==> src/rtl/ghash_hkey_bank_if.sv <==
`default_nettype none
// ============================================================================
// Module      : ghash_hkey_bank_if
// Description : Load / read / zeroize bundle between a GHASH subkey bank and
//               its requester (H-generation logic and GHASH datapath).
// Revision    : 1.0 - initial release
// ============================================================================
interface ghash_hkey_bank_if #(
    parameter int WIDTH    = 128,
    parameter int NUM_KEYS = 4,
    parameter int IDX_W    = 2
);
    logic                ld_valid;
    logic                ld_ready;
    logic [IDX_W-1:0]    ld_idx;
    logic [WIDTH-1:0]    ld_data;
    logic                rd_en;
    logic [IDX_W-1:0]    rd_idx;
    logic [WIDTH-1:0]    rd_data;
    logic                rd_valid;
    logic                rd_err;
    logic                zeroize;
    logic                busy;
    logic [NUM_KEYS-1:0] key_valid;

    // Requester side
    modport master (
        output ld_valid, ld_idx, ld_data, rd_en, rd_idx, zeroize,
        input  ld_ready, rd_data, rd_valid, rd_err, busy, key_valid
    );

    // Key bank side
    modport slave (
        input  ld_valid, ld_idx, ld_data, rd_en, rd_idx, zeroize,
        output ld_ready, rd_data, rd_valid, rd_err, busy, key_valid
    );
endinterface
`default_nettype wire

==> src/rtl/ghash_hkey_bank.sv <==
`default_nettype none
// ============================================================================
// Module      : ghash_hkey_bank
// Description : NUM_KEYS-slot store for GHASH hash subkeys with per-slot valid
//               bits, valid/ready loading, a registered error-reporting read
//               port and a one-slot-per-cycle zeroize sweep.
// Revision    : 1.0 - initial release
// ============================================================================
module ghash_hkey_bank #(
    parameter int WIDTH    = 128,
    parameter int NUM_KEYS = 4,
    parameter int IDX_W    = 2
) (
    input  wire logic         clk,
    input  wire logic         rst,
    ghash_hkey_bank_if.slave  bus
);

    typedef enum logic [0:0] {
        ST_IDLE = 1'b0,
        ST_ZERO = 1'b1
    } state_t;

    localparam logic [IDX_W-1:0] c_LAST_IDX = IDX_W'(NUM_KEYS - 1);
    localparam logic [IDX_W:0]   c_NUM_KEYS = (IDX_W + 1)'(NUM_KEYS);

    state_t              r_state;
    state_t              w_state_nxt;
    logic [IDX_W-1:0]    r_cnt;
    logic [IDX_W-1:0]    w_cnt_nxt;

    logic [WIDTH-1:0]    w_slots [NUM_KEYS];
    logic [NUM_KEYS-1:0] w_key_valid;

    logic [WIDTH-1:0]    r_rd_data;
    logic                r_rd_valid;
    logic                r_rd_err;

    logic                w_idle;
    logic                w_zero_entry;
    logic                w_ld_fire;
    logic                w_rd_in_range;
    logic                w_rd_hit;
    logic [WIDTH-1:0]    w_rd_slot;
    logic                w_rd_slot_valid;

    // Zeroize has priority over loads: ready drops in the very cycle it is seen.
    assign w_idle       = (r_state == ST_IDLE);
    assign w_zero_entry = w_idle && bus.zeroize;
    assign bus.ld_ready = w_idle && !bus.zeroize;
    assign w_ld_fire    = bus.ld_valid && bus.ld_ready;

    // State and sweep counter registers
    always_ff @(posedge clk) begin
        if (rst) begin
            r_state <= ST_IDLE;
            r_cnt   <= '0;
        end else begin
            r_state <= w_state_nxt;
            r_cnt   <= w_cnt_nxt;
        end
    end

    // Next state: a sweep runs exactly NUM_KEYS cycles and cannot be restarted
    always_comb begin
        w_state_nxt = r_state;
        w_cnt_nxt   = r_cnt;
        case (r_state)
            ST_IDLE: begin
                if (bus.zeroize) begin
                    w_state_nxt = ST_ZERO;
                    w_cnt_nxt   = '0;
                end
            end
            ST_ZERO: begin
                if (r_cnt == c_LAST_IDX) begin
                    w_state_nxt = ST_IDLE;
                    w_cnt_nxt   = '0;
                end else begin
                    w_cnt_nxt   = r_cnt + 1'b1;
                end
            end
            default: begin
                w_state_nxt = ST_IDLE;
                w_cnt_nxt   = '0;
            end
        endcase
    end

    // One storage slot per key; out-of-range load indices match no slot.
    for (genvar i = 0; i < NUM_KEYS; i++) begin : g_slot
        localparam logic [IDX_W-1:0] c_IDX = IDX_W'(i);

        logic [WIDTH-1:0] r_key;
        logic             r_valid;

        // Slot update: sweep clear, load, and valid-bit drop on zeroize entry
        always_ff @(posedge clk) begin
            if (rst) begin
                r_key   <= '0;
                r_valid <= 1'b0;
            end else begin
                if ((r_state == ST_ZERO) && (r_cnt == c_IDX)) begin
                    r_key <= '0;
                end else if (w_ld_fire && (bus.ld_idx == c_IDX)) begin
                    r_key <= bus.ld_data;
                end

                if (w_zero_entry) begin
                    r_valid <= 1'b0;
                end else if (w_ld_fire && (bus.ld_idx == c_IDX)) begin
                    r_valid <= 1'b1;
                end
            end
        end

        assign w_slots[i]     = r_key;
        assign w_key_valid[i] = r_valid;
    end

    // Read mux over the registered slots (old contents on a same-edge load)
    always_comb begin
        w_rd_slot       = '0;
        w_rd_slot_valid = 1'b0;
        for (int i = 0; i < NUM_KEYS; i++) begin
            if (bus.rd_idx == IDX_W'(i)) begin
                w_rd_slot       = w_slots[i];
                w_rd_slot_valid = w_key_valid[i];
            end
        end
    end

    assign w_rd_in_range = ({1'b0, bus.rd_idx} < c_NUM_KEYS);
    assign w_rd_hit      = w_idle && !bus.zeroize && w_rd_in_range && w_rd_slot_valid;

    // Registered read port; any read during or into a sweep reports an error
    always_ff @(posedge clk) begin
        if (rst) begin
            r_rd_data  <= '0;
            r_rd_valid <= 1'b0;
            r_rd_err   <= 1'b0;
        end else begin
            if (bus.rd_en) begin
                r_rd_valid <= 1'b1;
                if (w_rd_hit) begin
                    r_rd_data <= w_rd_slot;
                    r_rd_err  <= 1'b0;
                end else begin
                    r_rd_data <= '0;
                    r_rd_err  <= 1'b1;
                end
            end else begin
                r_rd_valid <= 1'b0;
                r_rd_err   <= 1'b0;
                if (w_zero_entry) begin
                    r_rd_data <= '0;
                end
            end
        end
    end

    assign bus.rd_data   = r_rd_data;
    assign bus.rd_valid  = r_rd_valid;
    assign bus.rd_err    = r_rd_err;
    assign bus.busy      = (r_state == ST_ZERO);
    assign bus.key_valid = w_key_valid;

endmodule
`default_nettype wire

==> src/flat_wrapper.sv <==
// flat-port wrapper written by rule: the top's interface ports become plain ports
module ghash_hkey_bank_flat 
#(
    parameter int WIDTH    = 128,
    parameter int NUM_KEYS = 4,
    parameter int IDX_W    = 2
)
  (clk, rst, bus_ld_valid, bus_ld_idx, bus_ld_data, bus_rd_en, bus_rd_idx, bus_zeroize, bus_ld_ready, bus_rd_data, bus_rd_valid, bus_rd_err, bus_busy, bus_key_valid);
  ghash_hkey_bank_if #(.WIDTH(WIDTH), .NUM_KEYS(NUM_KEYS), .IDX_W(IDX_W)) bus_i ();
  input  wire logic clk;
  input  wire logic rst;
  input wire logic [$bits(bus_i.ld_valid)-1:0] bus_ld_valid;
  input wire logic [$bits(bus_i.ld_idx)-1:0] bus_ld_idx;
  input wire logic [$bits(bus_i.ld_data)-1:0] bus_ld_data;
  input wire logic [$bits(bus_i.rd_en)-1:0] bus_rd_en;
  input wire logic [$bits(bus_i.rd_idx)-1:0] bus_rd_idx;
  input wire logic [$bits(bus_i.zeroize)-1:0] bus_zeroize;
  output wire logic [$bits(bus_i.ld_ready)-1:0] bus_ld_ready;
  output wire logic [$bits(bus_i.rd_data)-1:0] bus_rd_data;
  output wire logic [$bits(bus_i.rd_valid)-1:0] bus_rd_valid;
  output wire logic [$bits(bus_i.rd_err)-1:0] bus_rd_err;
  output wire logic [$bits(bus_i.busy)-1:0] bus_busy;
  output wire logic [$bits(bus_i.key_valid)-1:0] bus_key_valid;
  assign bus_i.ld_valid = bus_ld_valid;
  assign bus_i.ld_idx = bus_ld_idx;
  assign bus_i.ld_data = bus_ld_data;
  assign bus_i.rd_en = bus_rd_en;
  assign bus_i.rd_idx = bus_rd_idx;
  assign bus_i.zeroize = bus_zeroize;
  assign bus_ld_ready = bus_i.ld_ready;
  assign bus_rd_data = bus_i.rd_data;
  assign bus_rd_valid = bus_i.rd_valid;
  assign bus_rd_err = bus_i.rd_err;
  assign bus_busy = bus_i.busy;
  assign bus_key_valid = bus_i.key_valid;
  ghash_hkey_bank #(.WIDTH(WIDTH), .NUM_KEYS(NUM_KEYS), .IDX_W(IDX_W)) u_core (.clk(clk), .rst(rst), .bus(bus_i));
endmodule
==> config.mk <==
export PLATFORM = asap7
export DESIGN_NAME = ghash_hkey_bank_flat
export DESIGN_NICKNAME = d
export VERILOG_FILES = /design/src/rtl/ghash_hkey_bank_if.sv /design/src/rtl/ghash_hkey_bank.sv /design/src/flat_wrapper.sv
export SDC_FILE = /design/constraint.sdc
export NUM_CORES = 1
export LEC_CHECK = 0
export ABC_AREA = 1
export BUFFER_PORTS_ARGS = -buffer_cell BUFx2_ASAP7_75t_R
export CORE_MARGIN = 1.2
export CORE_UTILIZATION = 55
export CORNER = WC
export DETAILED_ROUTE_END_ITERATION = 6
export PLACE_DENSITY = 0.83
export SLEW_MARGIN = 10
export SYNTH_ARGS = -nofsm -noshare
export SYNTH_HDL_FRONTEND = slang
export SYNTH_SLANG_ARGS = --single-unit
==> constraint.sdc <==
# times in ps, capacitances in fF
create_clock -name clk -period 420 [get_ports clk]
set_clock_uncertainty 5 [all_clocks]
set_input_delay 84 -clock clk [delete_from_list [all_inputs] [get_ports clk]]
set_output_delay 84 -clock clk [all_outputs]
set_load 3 [all_outputs]
==> results of run 1 <==
routing by layer:
layer,up-vias,share of wire
M6,2,0
M5,2,0.024
M3,2216,0.50
M4,252,0.11
M2,20600,0.37
M1,14200,-
M7,-,0.00051
metrics by stage:
step | power [mW] | cell area, µm² | setup slack [ps]
after floorplan | 1.90 | 548 | -9.93
after detailed placement | 2.02 | 573 | -7.20
after global placement | 2.01 | 573 | -1.43
after CTS | 3.16 | 601 | -11.3
after global routing | 3.22 | 605 | -19.7
final | 3.16 | 605 | -11.1
layout by cell type, fill, tap and decap left out, drive strengths merged:
cell	synthesis	final
NOR3	85	85
AND2	130	130
BUF	395	762
INV	361	369
OAI21	347	347
AND3	4	4
OA21	4	4
AO21	302	302
DFFHQN	649	649
NAND2	391	391
CKINVDC	0	1
OR2	1	1
NOR2	218	218
AOI21	728	728
OR3	86	86
NAND3	384	384
power by group:
part	leakage, nW	internal [mW]	switching, mW
clock network	358	0.637	0.525
registers	1640	1.48	0.0126
logic	5340	0.166	0.329
total	7340	2.28	0.866
repair_timing:
action	in CTS	in global routing
setup buffers	1	1
pin swaps	0	0
hold buffers	129	0
gates cloned	0	1
gates resized for setup	29	80
endpoints found under the hold margin	513	0
setup endpoints to repair	3	567
kinds of logic after synthesis:
group / after synthesis / share of synthesized area
AND/OR/NAND/NOR: 1299 / 0.281
AO/OA/AOI/OAI: 1381 / 0.278
buffers and inverters: 756 / 0.0952
flip-flops: 649 / 0.346
path summary, 6_finish.rpt:
path	from	endpoint	slack, ps	cells after the start
hold / removal	bus_ld_data[38]	u_core.g_slot[3].r_key[38]$_SDFFE_PP0P_	13	4
hold reg to reg	u_core.g_slot[3].r_valid$_SDFFE_PP0P_	u_core.g_slot[3].r_valid$_SDFFE_PP0P_	74	1
setup / recovery	u_core.bus.busy$_SDFF_PP0_	u_core.g_slot[3].r_key[110]$_SDFFE_PP0P_	-11	9
setup reg to reg	u_core.bus.busy$_SDFF_PP0_	u_core.g_slot[3].r_key[110]$_SDFFE_PP0P_	-11	9
state kept, by name (all words and copies together) (netlist names):
signal,flops
u_core.bus.busy,1
u_core.bus.rd_data,128
u_core.bus.rd_err,1
u_core.bus.rd_valid,1
u_core.g_slot.r_key,512
u_core.g_slot.r_valid,4
u_core.r_cnt,2
area by class of cell:
class / count / share of cell area
Inverter: 361 / 0.0265
Clock inverter: 9 / 0.00171
Tap cell: 291 / 0.0140
Multi-Input combinational cell: 2680 / 0.506
Timing Repair Buffer: 702 / 0.113
Sequential cell: 649 / 0.313
Clock buffer: 60 / 0.0266
worst max-delay path: stages (launching register included):
cell and delay (ps):
DFFHQNx1 90, INVx3 21, NOR2x2 22, BUFx6f 28, AND3x2 54, NAND2x2 26
BUFx6f 44, BUFx12f 41, AND2x2 38, NOR2x2 15
==> run_results.csv, run 1 <==
group,metric,value,unit
logic_synthesis,synthFlopType,"DFFHQNx1",
worst_setup_path,crit_path_start_kind,"flop",
timing,setup_slack,-11.1,ps
drt,drc_errors,0,
status,outcome,"complete, but fails checks",
logic_synthesis,synthesis.nets,4222,
grt,grt_use_total,0.122,
logic_synthesis,netlist_area,547,µm²
clock_tree,ctsHtreeMaxLevel,2,
drt,ant_nets,0,
worst_setup_path,crit_required,525,ps
clock_tree,clock-root-buffer,"BUFx8",
placement,port_buffers,272,
grt,grt_pass1_wl,18.4,mm
clock_tree,clk-insertion-delay-late,139,ps
drt,wl_m4,1.30,mm
clock_tree,clock-sinks,649,
grt,grt_busiest_layer,"M2",
grt,use_m2,0.296,
placement,dp.cells,4551,
clock_tree,path_clk_slew,24,ps
final_layout,antenna-diode-count,0,
logic_synthesis,synth.ff_latch_count,649,
logic_synthesis,yosysWarnings,1,
floorplan,row_count,116,
power_and_ir_drop,powerDensity,5210,nW/µm²
logic_synthesis,synthTopCellsByCount,"728 x AOI21x1, 649 x DFFHQNx1, 389 x NAND2x1, 384 x NAND3x1, 359 x INVx1",
floorplan,chipWidth,34.0,µm
floorplan,initial_core_util,0.555,
drt,wl_m2,4.33,mm
power_and_ir_drop,max-vdd-ir-drop,0.00326,V
logic_synthesis,async_flop_share,0,
timing,min_period_over_period,1.03,
final_layout,fin_cells,4752,
final_layout,drive_above_1_share,0.229,
grt,gr-total-overflow,0,
timing,slew_headroom,0.297,
logic_synthesis,synth.avg_cell_area,0.134,µm²
grt,grtUsagem4,0.0230,
timing,setup_viol,92,
timing,finalHoldViolCount,0,
worst_setup_path,crit_fanout,16,
grt,grt_pass1_vias,34200,
logic_synthesis,synth_cell_types,24,
timing,worstMarginPinSlew,225,ps
timing,report.final.slew_viol_count,0,
drt,wl_per_cell,2.49,µm
logic_synthesis,yosysSeqAreaShare,0.346,
logic_synthesis,synthCells,4085,
clock_tree,cts_tree,"done",
grt,grt_max_degree,61,
timing,setup_tns,-395,ps
final_layout,fillCellCount,4698,
logic_synthesis,synthTopCellsByArea,"DFFHQNx1 35%, AOI21x1 16%, NAND3x1 11%",
logic_synthesis,yosysTopAreaCell,"DFFHQNx1",
min_path,hold_path_class,"input pin to flop",
power_and_ir_drop,leakage,7340,nW
timing,max_freq,2320,MHz
timing,post-route-min-period,431,ps
final_layout,final_core_util,0.614,
status,violations,"negative setup slack",
grt,grt_use_m3,0.253,
drt,drtPass1Iterations,4,
placement,gp_congestion,0.568,
drt,routed_via_density,7.84,
drt,drt_wl_total,11.8,mm
final_layout,syn2layout_area_growth,10.6,%
floorplan,chipHeight,34.0,µm
placement,dpl.hpwl,8.52,mm
final_layout,fin_nets,4570,
logic_synthesis,synth_top_area_share,0.346,
timing,whs,12.6,ps
worst_setup_path,critPathArrivalTime,536,ps
drt,drtIter0Drc,739,
job,max_cap_violations,0,
clock_tree,numCtsBuffers,39,
final_layout,regArea,189,µm²
logic_synthesis,yosysMostFrequentCell,"AOI21x1",
final_layout,multi_input_area,306,µm²
floorplan,core-area,986,µm²
worst_setup_path,crit_type,"flop to flop",
drt,num_vias,37300,
worst_setup_path,end_kind,"flop",
floorplan,dieArea,1150,µm²
drt,wl_m3,5.92,mm
timing,grt_setup_unrepaired,"true",
clock_tree,cts_buffer_depth,3,
floorplan,io_pins,273,
(Power assumes the default switching activity.)
==> run 2: changes to the inputs <==
--- a/config.mk
+++ b/config.mk
@@ -7,11 +7,13 @@
 export LEC_CHECK = 0
 export ABC_AREA = 1
 export BUFFER_PORTS_ARGS = -buffer_cell BUFx2_ASAP7_75t_R
+export CELL_PAD_IN_SITES_DETAIL_PLACEMENT = 0
+export CELL_PAD_IN_SITES_GLOBAL_PLACEMENT = 1
 export CORE_MARGIN = 1.2
-export CORE_UTILIZATION = 55
+export CORE_UTILIZATION = 45
 export CORNER = WC
 export DETAILED_ROUTE_END_ITERATION = 6
-export PLACE_DENSITY = 0.83
+export PLACE_DENSITY = 0.84
 export SLEW_MARGIN = 10
 export SYNTH_ARGS = -nofsm -noshare
 export SYNTH_HDL_FRONTEND = slang
==> run 2 against run 1 <==
Against the previous run: the run still ends with negative setup slack unresolved; register-to-register slack worse by 30 ps; worst hold slack worse by 1.4 ps; via count down 1.9%; combinational power about the same; die area up 21%; sequential cell count unchanged.
==> run_results.csv, run 2 (synthesis gave the netlist of run 1 again) <==
group,metric,value,unit
status,outcome,"complete, but fails checks",
status,violations,"negative setup slack",
clock_tree,clk-insertion-delay-late,138,ps
timing,report.final.slew_viol_count,0,
worst_setup_path,crit_chain,"INVx3 > NOR2x2 > AND3x2 > BUFx10 > BUFx4f > AO21x1 > AOI21x1",
clock_tree,cts_tree,"done",
timing,slew_headroom,0.279,
drt,drtIter0Drc,628,
floorplan,initial_core_util,0.455,
timing,setup_slack,-41.6,ps
worst_setup_path,crit_path_max_incr_delay,91,ps
grt,grt_use_total,0.102,
timing,worstMarginPinSlew,231,ps
floorplan,core-area,1200,µm²
worst_setup_path,crit_required,524,ps
drt,drtPass1Iterations,6,
grt,grt_pass1_vias,33200,
timing,grt_setup_unrepaired,"true",
timing,setup_viol,176,
worst_setup_path,crit_path_start_kind,"flop",
drt,drt_wl_total,12.1,mm
placement,dp.cells,4569,
final_layout,drive_above_1_share,0.232,
worst_setup_path,crit_fanout,34,
clock_tree,path_clk_slew,23,ps
final_layout,fin_cells,4798,
floorplan,row_count,128,
power_and_ir_drop,p_total,3.12,mW
drt,routed_via_density,7.62,
final_layout,antenna-diode-count,0,
power_and_ir_drop,max-vdd-ir-drop,0.00289,V
clock_tree,ctsHtreeMaxLevel,2,
timing,post-route-min-period,462,ps
final_layout,final_cell_mix,"728 x AOI21x1, 649 x DFFHQNx1, 479 x BUFx2",
final_layout,regMostFlops,"u_core.g_slot.r_key",
drt,wl_per_cell,2.52,µm
timing,min_period_over_period,1.10,
clock_tree,numCtsBuffers,41,
timing,max_freq,2170,MHz
floorplan,dieArea,1390,µm²
final_layout,largest_register_ff_count,512,
power_and_ir_drop,leakage,7370,nW
placement,gp_congestion,0.561,
timing,finalHoldViolCount,0,
placement,dpl.hpwl,8.64,mm
clock_tree,cts_buffer_depth,3,
power_and_ir_drop,powerDensity,5130,nW/µm²
drt,ant_nets,0,
job,max_cap_violations,0,
worst_setup_path,end_kind,"flop",
final_layout,postLayoutCellArea,608,µm²
clock_tree,clock-sinks,649,
floorplan,chipWidth,37.3,µm
worst_setup_path,critPathArrivalTime,565,ps
worst_setup_path,r2r_slack,-42,ps
placement,place_area,573,µm²
final_layout,final_common_cell,"AOI21x1",
floorplan,chipHeight,37.3,µm
min_path,hold_path_class,"input pin to flop",
grt,gr-total-overflow,0,
timing,whs,11.2,ps
clock_tree,clock-root-buffer,"BUFx8",
grt,grt_max_degree,63,
worst_setup_path,cpMaxStageDelayCell,"DFFHQNx1",
floorplan,io_pins,273,
worst_setup_path,crit_type,"flop to flop",
final_layout,syn2layout_area_growth,11.0,%
drt,num_vias,36600,
grt,grt_pass1_wl,18.4,mm
drt,drc_errors,0,
placement,port_buffers,272,
final_layout,fin_nets,4586,
-- run 2: cell types whose count changed in the layout (fill, tap and decap cells not counted), moves of 3 or more --
cell     previous run  this run
BUFx5              18        21
BUFx12f            22        30
BUFx3              55        58
NAND2x1           389       386
BUFx24              3         0
BUFx10             20        14
BUFx2             464       479
NAND2x2             2         5
-- run 2: timing repair --
action                                  4_1_cts  5_1_grt
pin swaps                                     0        1
setup buffers                                 2       17
hold buffers                                130        1
endpoints found under the setup margin      274      445
cloned                                        0        8
resized for setup                            35       98
endpoints found under the hold margin       517        1
-- run 2: per-stage QoR --
step           TNS, ps  setup slack (ps)   util
2_1_floorplan    -1250             -9.93      -
3_3_place_gp     -2658             -22.4  0.476
3_5_place_dp     -3120             -25.2  0.476
4_1_cts          -51.8             -19.3  0.499
5_1_grt          -5173             -50.1  0.505
6_report         -2899             -41.6  0.505
-- run 2: final cells by class --
cell class	count	area, µm²
Fill cell	6115	596
Clock buffer	65	15.4
Sequential cell	649	189
Inverter	361	16.1
Timing Repair inverter	1	0.0875
Tap cell	321	9.36
Clock inverter	6	1.11
Timing Repair Buffer	715	69.9
Multi-Input combinational cell	2680	306
-- run 2: power breakdown --
part / internal (mW) / switching (mW) / total (mW)
Combinational: 0.169 / 0.329 / 0.503
Clock: 0.594 / 0.527 / 1.12
Sequential: 1.48 / 0.0124 / 1.49
-- run 2: metal layers --
| metal | vias to the layer above | global-route usage | wire length (µm) |
|---|---|---|---|
| M5 | 2 | 0.0188 | 307 |
| M7 | - | 0 | 0 |
| M3 | 1573 | 0.207 | 5900 |
| M1 | 14200 | - | - |
| M2 | 20600 | 0.252 | 4920 |
| M4 | 240 | 0.0195 | 959 |
| M6 | 0 | 0 | 0 |
-- run 2: final timing paths --
| check | start | endpoint | cells after the start |
|---|---|---|---|
| max reg2reg | u_core.bus.busy$_SDFF_PP0_ | u_core.g_slot[0].r_key[27]$_SDFFE_PP0P_ | 7 |
| max | u_core.bus.busy$_SDFF_PP0_ | u_core.g_slot[0].r_key[27]$_SDFFE_PP0P_ | 7 |
| min | bus_ld_data[8] | u_core.g_slot[3].r_key[8]$_SDFFE_PP0P_ | 4 |
| min reg2reg | u_core.g_slot[3].r_valid$_SDFFE_PP0P_ | u_core.g_slot[3].r_valid$_SDFFE_PP0P_ | 1 |
-- run 2: critical path: cells and delay by family, from the launching register on --
family	cells	cell delay, ps
compound gates	2	61
buf+inv	3	150
flops	1	91
simple gates	2	56
